--- src/rtl/tpu_host_seq.sv ---
// Host-side bus sequencer for the matrix accelerator.
// Loads A/B/C-init, triggers matmul, waits, then copies C out.
module tpu_host_seq #(
  parameter int DIM      = 8,
  parameter int DATAW    = 64,
  parameter int ADDRW    = 16,
  parameter int MAW      = 16,
  parameter int WAIT_CYC = 24
) (
  input  logic             clk,
  input  logic             rst_n,
  input  logic             start,
  input  logic             clear_c,
  input  logic [MAW-1:0]   src_base,
  input  logic [MAW-1:0]   dst_base,
  output logic             busy,
  output logic             done,
  output logic [MAW-1:0]   src_addr,
  input  logic [DATAW-1:0] src_rdata,
  output logic             dst_we,
  output logic [MAW-1:0]   dst_addr,
  output logic [DATAW-1:0] dst_wdata,
  output logic             tpu_r_w,
  output logic [ADDRW-1:0] tpu_addr,
  output logic [DATAW-1:0] tpu_wdata,
  input  logic [DATAW-1:0] tpu_rdata
);

  localparam int NW   = 4 * DIM;
  localparam int NC   = 2 * DIM;
  localparam int MAXC = (WAIT_CYC > NW + 2) ? WAIT_CYC : NW + 2;
  localparam int CW   = $clog2(MAXC + 1) + 1;
  localparam int IW   = $clog2(NW);

  typedef enum logic [2:0] {
    S_IDLE, S_LOAD, S_TRIG, S_WAIT, S_READ, S_DONE
  } state_t;

  state_t           r_state, w_nstate;
  logic [CW-1:0]    r_cnt, w_ncnt;
  logic             r_clr;
  logic [MAW-1:0]   r_dbase;
  logic [MAW-1:0]   r_src_addr;
  logic             r_p_v, r_w_v;
  logic [IW-1:0]    r_p_idx, r_w_idx;
  logic [DATAW-1:0] r_w_data;
  logic             r_dst_we;
  logic [MAW-1:0]   r_dst_addr;
  logic [DATAW-1:0] r_dst_data;

  logic             w_issue, w_rd;
  logic             w_rw;
  logic [ADDRW-1:0] w_addr, w_ix;
  logic [DATAW-1:0] w_wdata;

  assign w_issue = (r_state == S_LOAD) && (r_cnt < CW'(NW));
  assign w_rd    = (r_state == S_READ) && (r_cnt < CW'(NC));

  always_comb begin
    w_nstate = r_state;
    w_ncnt   = r_cnt + 1'b1;
    unique case (r_state)
      S_IDLE: begin
        w_ncnt = '0;
        if (start) w_nstate = S_LOAD;
      end
      S_LOAD: if (r_cnt == CW'(NW + 1)) begin
        w_nstate = S_TRIG;
        w_ncnt   = '0;
      end
      S_TRIG: begin
        w_nstate = S_WAIT;
        w_ncnt   = '0;
      end
      S_WAIT: if (r_cnt == CW'(WAIT_CYC - 1)) begin
        w_nstate = S_READ;
        w_ncnt   = '0;
      end
      S_READ: if (r_cnt == CW'(NC)) begin
        w_nstate = S_DONE;
        w_ncnt   = '0;
      end
      S_DONE: begin
        w_nstate = S_IDLE;
        w_ncnt   = '0;
      end
      default: begin
        w_nstate = S_IDLE;
        w_ncnt   = '0;
      end
    endcase
  end

  // source word pipeline: addr -> data -> bus write, 2 cycles
  always_ff @(posedge clk or negedge rst_n) begin
    if (!rst_n) begin
      r_state    <= S_IDLE;
      r_cnt      <= '0;
      r_clr      <= 1'b0;
      r_dbase    <= '0;
      r_src_addr <= '0;
      r_p_v      <= 1'b0;
      r_p_idx    <= '0;
      r_w_v      <= 1'b0;
      r_w_idx    <= '0;
      r_w_data   <= '0;
      r_dst_we   <= 1'b0;
      r_dst_addr <= '0;
      r_dst_data <= '0;
    end else begin
      r_state <= w_nstate;
      r_cnt   <= w_ncnt;
      if (r_state == S_IDLE && start) begin
        r_clr      <= clear_c;
        r_dbase    <= dst_base;
        r_src_addr <= src_base;
      end else if (w_issue && r_cnt != CW'(NW - 1)) begin
        r_src_addr <= r_src_addr + 1'b1;
      end
      r_p_v    <= w_issue;
      r_p_idx  <= r_cnt[IW-1:0];
      r_w_v    <= r_p_v;
      r_w_idx  <= r_p_idx;
      r_w_data <= (r_clr && r_p_idx >= IW'(NC)) ? '0 : src_rdata;
      r_dst_we <= w_rd;
      if (w_rd) begin
        r_dst_addr <= r_dbase + MAW'(r_cnt);
        r_dst_data <= tpu_rdata;
      end
    end
  end

  assign w_ix = ADDRW'(r_w_idx);

  always_comb begin
    w_rw    = 1'b0;
    w_addr  = '0;
    w_wdata = '0;
    if (r_w_v) begin
      w_rw    = 1'b1;
      w_wdata = r_w_data;
      if (r_w_idx < IW'(DIM))
        w_addr = ADDRW'(16'h0100) | (w_ix << 3);
      else if (r_w_idx < IW'(NC))
        w_addr = ADDRW'(16'h0200) | ((w_ix - ADDRW'(DIM)) << 3);
      else
        w_addr = ADDRW'(16'h0300) | ((w_ix - ADDRW'(NC)) << 3);
    end else if (r_state == S_TRIG) begin
      w_rw   = 1'b1;
      w_addr = ADDRW'(16'h0400);
    end else if (w_rd) begin
      w_addr = ADDRW'(16'h0300) | (ADDRW'(r_cnt) << 3);
    end
  end

  assign busy      = (r_state != S_IDLE);
  assign done      = (r_state == S_DONE);
  assign src_addr  = r_src_addr;
  assign dst_we    = r_dst_we;
  assign dst_addr  = r_dst_addr;
  assign dst_wdata = r_dst_data;
  assign tpu_r_w   = w_rw;
  assign tpu_addr  = w_addr;
  assign tpu_wdata = w_wdata;

endmodule

--- config.mk ---
export PLATFORM = asap7
export DESIGN_NAME = tpu_host_seq
export DESIGN_NICKNAME = d
export VERILOG_FILES = /design/src/rtl/tpu_host_seq.sv
export SDC_FILE = /design/constraint.sdc
export NUM_CORES = 1
export LEC_CHECK = 0
export BUFFER_PORTS_ARGS = -buffer_cell BUFx2_ASAP7_75t_R
export CAP_MARGIN = 20
export CORE_MARGIN = 0.5
export CORE_UTILIZATION = 53
export CORNER = BC
export CTS_CLUSTER_DIAMETER = 30
export CTS_CLUSTER_SIZE = 20
export DETAILED_ROUTE_END_ITERATION = 12
export PLACE_DENSITY = 0.86
export SLEW_MARGIN = 0
export SYNTH_ARGS = -nofsm -noshare
export SYNTH_HDL_FRONTEND = slang
export SYNTH_SLANG_ARGS = --single-unit
--- constraint.sdc ---
# times in ps, capacitances in fF
create_clock -name clk -period 251 [get_ports clk]
set_input_delay 0 -clock clk [delete_from_list [all_inputs] [get_ports clk]]
set_output_delay 0 -clock clk [all_outputs]
set_load 1 [all_outputs]
==> results of run 1 <==
-- cells in the final DEF, fill, tap and decap left out, drive strengths merged, types with 14 or more instances in the layout --
cell          n
BUF        1088
DFFASRHQN   200
TIEHI       200
AND2        142
INV         131
AO21         98
NOR2         90
AND3         31
OR3          24
XNOR2        23
OR2          19
NAND2        15
OA21         14
-- through the flow --
step           utilization [%]  setup WS, ps  instance area, um2  TNS [ps]
3_5_place_dp             67.71         21.20               173.0         0
6_report                 90.28        -7.677               230.6    -153.1
5_1_grt                  90.28        -8.947               230.6    -227.0
4_1_cts                  79.17        0.3318               202.3         0
3_3_place_gp             67.71         24.70               173.0         0
2_1_floorplan                -         31.33               146.6         0
-- state kept, by name, summed over array words and instances (netlist names), 3 cells and up --
register,cells
dst_addr,16
dst_wdata,64
r_cnt,7
r_dbase,16
r_p_idx,5
r_state,3
r_w_data,64
r_w_idx,5
src_addr,16
-- worst paths after layout --
kind	to	slack, ps
max in group asynchronous	r_p_idx[1]$_DFF_PN0_	175
min in group asynchronous	r_w_data[17]$_DFF_PN0_	8
max	dst_wdata[59]$_DFFE_PN0P_	-8
max reg2reg	dst_wdata[59]$_DFFE_PN0P_	-8
min reg2reg	r_w_idx[2]$_DFF_PN0_	27
min	r_dbase[0]$_DFFE_PN0P_	-15
-- where the power goes --
group	total, mW	switching, mW	internal [mW]
registers	1.85	0.262	1.59
clock network	0.944	0.502	0.443
logic	3.08	1.39	1.69
total	5.88	2.15	3.72
-- layer usage --
metal  vias up  part of all wire (%)  track usage (%)  wire length [um]
M7           -                     0                0                 0
M6           0                     0                0                 0
M5           0                   7.0            4.999               355
M4         369                    14            3.572               711
M3        1689                    55            33.23              2785
M2        7559                    24            30.62              1243
M1        5101                     -                -                 -
-- final cells by class --
cell class              count  area [um2]  share of cell area, %
repair buffers           1070       79.59                  34.51
well taps                 118       3.441                  1.492
flip-flops and latches    200       75.82                  32.87
multi-input cells         526       51.50                  22.33
tie cells                 209       9.142                  3.964
clock buffers              18       3.601                  1.561
clock inverters            12       2.114                 0.9166
inverters                 123       5.438                  2.358
-- kinds of logic after synthesis --
group                    share of synthesized area (%)
AND/OR/NAND/NOR                                  22.63
buffers and inverters                            7.389
AO/OA/AOI/OAI                                    11.07
other                                          0.06361
flip-flops                                       55.13
XOR/XNOR                                         3.286
adder cells (fa/ha/maj)                         0.4346
-- what timing repair did --
action,in CTS,in global routing
resized for setup,5,4
hold buffers,316,380
endpoints found under the hold margin,218,148
gates cloned,1,1
setup buffers,2,5
pin swaps,2,3
setup endpoints to repair,4,7
-- critical path, cell delays in order (launching register included) --
cell	delay [ps]
DFFASRHQNx1	49
INVx2	12
OR3x2	27
OR3x2	34
INVx3	22
BUFx6f	27
AND2x2	21
BUFx2	12
AO21x1	12
BUFx2	14
==> out/qor.yml, run 1 <==
clk_pin_slew_ps: 16
fill_cells: 716
hold_class: "in -> reg"
tritoncts: "done"
synthTopCellsByArea: "DFFASRHQNx1 (55%), AND2x2 (9.0%), AO21x1 (6.2%)"
drv_cap: 0
drive_gt1_share_pct: 61.63
crit_start: "r_state[1]$_DFFE_PN0P_"
cts_buffers: 17
dr.pass1.iters: 4
hp-start: "dst_base[0]"
cts_root_buf: "BUFx4"
place.gp.congestion: 0.5559
io_buffers: 334
async_flop_share_pct: 100.0
ys_types: 41
period_share_pct: 103.1
htreeDepth: 4
stdcell_count: 2276
slew_violations: 0
wire_per_inst_um: 2.239
n_antenna_cell: 0
skew_ps: 5.558
finalHoldViolCount: 21
grt_max_degree: 52
synthCells: 911
synth_ff_type: "DFFASRHQNx1"
routed_wirelength_um: 5096
fp.dieW_um: 17.11
clk_latency_ps: 65
route.detailed.vias_per_inst: 6.467
drt-initial-drc-count: 331
drtAntennaViolNets: 0
gr-total-overflow: 0
worstSetupEndpointType: "flip-flop"
yosys-top-cells-count: "DFFASRHQNx1 (200), AND2x2 (142), INVx1 (120)"
crit_fanout: 35
status: "finished with violations"
io_pins: 344
hold_ws_ps: -15.19
reg2reg_from: "r_state[1]$_DFFE_PN0P_"
placedCellCount: 1541
synth_top_area_share_pct: 55.13
cellLeakagePower_nw: 121.9
max_slew_margin_pct: 44.24
rsz0062_at_grt: "true"
violations: "negative hold slack, negative setup slack"
dieArea_um2: 292.7
power.total_mw: 5.877
ys_seq_elements: 200
synth_area_um2: 137.5
initial_utilization_pct: 53.83
ys_seq_area_share_pct: 55.13
die_h_um: 17.11
hpwl_um: 2158
final_nets: 2312
min_period_ps: 258.7
drc: 0
grtUsageTotal_pct: 14.83
synth.most_common_cell: "DFFASRHQNx1"
clock_sinks: 200
path_class: "reg -> reg"
clockBufferDepth: 2
syn_avg_cell_area_um2: 0.1510
grt_pass1_wl_um: 5631
cp_data_required_time_ps: 299
syn2layout_area_growth_pct: 67.70
yosys_warnings: 1
pwr_density_cell_mw_per_mm2: 25480
fmax_ghz: 3.866
worst_pin_slew_ps: 178.4
ir_drop_mv: 12.15
hold_depth: 5
worstPathArrival_ps: 307
start_kind: "flip-flop"
core_um2: 255.5
synth_top_area_cell: "DFFASRHQNx1"
setup_viol: 49
fin_ws_ps: -7.677
reg2regPathDepth: 9
fp-row-count: 59
first_global_vias: 11460
vias: 14720
(Power assumes the default switching activity.)
==> run 2, diff against run 1 <==
- ABC_AREA: default -> 1
- CAP_MARGIN: 20 -> 15
- CTS_BUF_LIST: default -> BUFx16f_ASAP7_75t_R
- PLACE_DENSITY: 0.86 -> 0.85
==> run 2 against run 1 <==
Effect of this change:
- the run now ends clean
- first-iteration DRC count is 1.5% higher
- cell count is 3.2% lower
- wire length is 11% lower
- hold slack better by 17 ps
- combinational power is 2% lower
==> out/qor.yml, run 2 <==
status: "completed"
worstPathArrival_ps: 279  # -27 ps
fill_cells: 1018  # +42%
clk_latency_ps: 48  # -17 ps
cellLeakagePower_nw: 113.8  # -6.7%
io_buffers: 334  # unchanged
final_cell_area_um2: 226.3  # -1.9%
fp.dieW_um: 17.55  # +2.6%
dr.pass1.iters: 4  # unchanged
yosys_warnings: 1  # unchanged
m2_usage_pct: 30.10  # -0.52 points
dieArea_um2: 308.0  # +5.2%
drv_cap: 0  # unchanged
syn2layout_area_growth_pct: 55.86
hold_depth: 6  # +1
hp-start: "src_base[6]"
fmax_ghz: 4.074  # +5.4%
placed_area_um2: 179.0  # +3.5%
min_period_ps: 245.4  # -13.23 ps
rrSetupSlack_ps: 6  # +13 ps
pwr_density_cell_mw_per_mm2: 26880  # +5.5%
path_class: "reg -> reg"
worst_pin_slew_ps: 210.5  # +32.05 ps
vias: 14100  # -4.2%
tns_ps: 0  # +153.1 ps
cp_data_required_time_ps: 285  # -14 ps
hold_class: "in -> reg"
async_flop_share_pct: 100.0  # unchanged
drt-initial-drc-count: 336  # +1.5%
fp-row-count: 61  # +3.4%
clockBufferDepth: 2  # unchanged
gr-total-overflow: 0  # unchanged
htreeDepth: 4  # unchanged
grt_max_degree: 66  # +27%
utilization_pct: 83.43  # -6.8 points
synth_top_area_share_pct: 52.21  # -2.9 points
cts_buffers: 17  # unchanged
max_slew_margin_pct: 34.22  # -10 points
hpwl_um: 2308  # +7.0%
hold_ws_ps: 1.837  # +17.02 ps
synth.most_common_cell: "DFFASRHQNx1"
synthTopCellsByArea: "DFFASRHQNx1 (52%), NOR2x1 (6.8%), AO21x1 (6.6%)"
die_h_um: 17.55  # +2.6%
reg2regPathDepth: 10  # +1
n_antenna_cell: 0  # unchanged
use_m4_pct: 4.031  # +0.46 points
core_um2: 271.3  # +6.2%
ys_seq_elements: 200  # unchanged
place.gp.congestion: 0.5566  # +0.13%
ys_seq_area_share_pct: 52.21  # -2.9 points
first_global_vias: 12020  # +4.9%
slew_violations: 0  # unchanged
r2r-end: "src_addr[11]$_DFFE_PN0P_"
mostFrequentLayoutCell: "BUFx2"
start_kind: "flip-flop"
synthCells: 1003  # +10%
power.total_mw: 6.084  # +3.5%
initial_utilization_pct: 53.53  # -0.30 points
skew_ps: 5.360  # -0.1983 ps
tritoncts: "done"
wire_per_inst_um: 2.049  # -8.5%
hold_end: "src_addr[6]$_DFFE_PN0P_"
reg2reg_from: "r_cnt[2]$_DFF_PN0_"
finalHoldViolCount: 0  # -100%
cts_root_buf: "BUFx16f"
clk_pin_slew_ps: 12  # -4 ps
grt_pass1_wl_um: 5694  # +1.1%
final_cell_mix: "BUFx2 (891), DFFASRHQNx1 (200), TIEHIx1 (200), INVx1 (147), NOR2x1 (113)"
drive_gt1_share_pct: 51.75  # -9.9 points
synth_area_um2: 145.2  # +5.6%
crit_fanout: 8  # -77%
synth_ff_type: "DFFASRHQNx1"
grtUsageTotal_pct: 14.33  # -0.50 points
drtAntennaViolNets: 0  # unchanged
io_pins: 344  # unchanged
ys_types: 40  # -2.4%
syn_avg_cell_area_um2: 0.1448  # -4.1%
routed_wirelength_um: 4513  # -11%
final_nets: 2233  # -3.4%
grt_most_used_layer: "M3"
period_share_pct: 97.79  # -5.3 points
clock_sinks: 200  # unchanged
route.detailed.vias_per_inst: 6.399  # -1.0%
use_m3_pct: 31.85  # -1.4 points
drc: 0  # unchanged
yosys-top-cells-count: "DFFASRHQNx1 (200), INVx1 (145), NOR2x1 (113)"
ir_drop_mv: 17.56  # +45%
setup_viol: 0  # -100%
synth_top_area_cell: "DFFASRHQNx1"
worstSetupEndpointType: "flip-flop"
==> run 2: cell count changes in the layout (fill, tap and decap cells not counted), moves of 27 or more <==
cell     delta
INVx1      +27
OA21x2     +55
AND2x2    -119
BUFx2     -135
AND3x1     +68
NAND2x1    +32
==> run 2: layout make-up <==
type,count,area [um2],area share (%)
clock buffer,17,5.453,2.409
clock inverter,15,1.094,0.4832
inverter,153,6.882,3.041
multi-input combinational,574,56.60,25.01
sequential,200,75.82,33.50
tap,122,3.558,1.572
tie,209,9.142,4.039
timing repair buffer,913,67.77,29.94
==> run 2: cell families after synthesis <==
| group | Yosys count | share of synthesized area [%] |
|---|---|---|
| and+or+nand+nor | 310 | 19.73 |
| other | 2 | 0.06025 |
| DFF | 200 | 52.21 |
| adders and majority gates | 1 | 0.1406 |
| buffers and inverters | 227 | 8.746 |
| xor gates and xnor gates | 19 | 2.119 |
| AOI/OAI and AO/OA | 244 | 16.99 |
==> run 2: what timing repair did <==
item / in CTS / in global routing
hold buffers: 330 / 228
setup buffers: 0 / 1
hold endpoints to repair: 214 / 126
resized for setup: 0 / 0
endpoints found under the setup margin: 0 / 2
==> run 2: how the worst max path moves through the flow <==
| stage | from | end | slack (ps) | cells past startpoint |
|---|---|---|---|---|
| after floorplan | r_dbase[0]$_DFFE_PN0P_ | dst_addr[12]$_DFFE_PN0P_ | 44 | 8 |
| after global placement | r_state[0]$_DFFE_PN0P_ | src_addr[10]$_DFFE_PN0P_ | 18 | 8 |
| after detailed placement | r_state[0]$_DFFE_PN0P_ | src_addr[10]$_DFFE_PN0P_ | 17 | 8 |
| after CTS | r_cnt[0]$_DFF_PN0_ | src_addr[11]$_DFFE_PN0P_ | 7 | 10 |
| after global routing | r_cnt[2]$_DFF_PN0_ | src_addr[11]$_DFFE_PN0P_ | -0.9 | 10 |
| final | r_cnt[2]$_DFF_PN0_ | src_addr[11]$_DFFE_PN0P_ | 6 | 10 |
==> run 2: routing by layer <==
layer / share of wire, % / routed length, um
M2: 26 / 1195
M3: 55 / 2478
M4: 13 / 604
M6: 0 / 0
M5: 5.1 / 230
M7: 0.066 / 3
==> run 2: critical path, cell delays in order, from the launching register on <==
cell         delay, ps
DFFASRHQNx1         64
INVx4               13
AND3x4              24
NAND2x2             13
NAND2x2             16
NAND2x2             22
BUFx3               25
OAI21x1             10
BUFx2               17
OAI21x1              8
BUFx2               14
==> run 2: stage by stage <==
step                worst slack (ps)  std cells
detailed placement             16.84       1612
global placement               18.26       1612
floorplan                      43.68       1210
finish                         5.552       2203
CTS                            6.686       1974
global route                 -0.9336       2203
==> run 2: power by group <==
group | internal, mW | leakage (nW) | total [mW] | switching, mW
sequential | 1.66 | 22.9 | 1.93 | 0.266
combinational | 1.45 | 84.5 | 3.01 | 1.56
clock | 0.645 | 6.28 | 1.15 | 0.503
total | 3.76 | 114 | 6.08 | 2.32
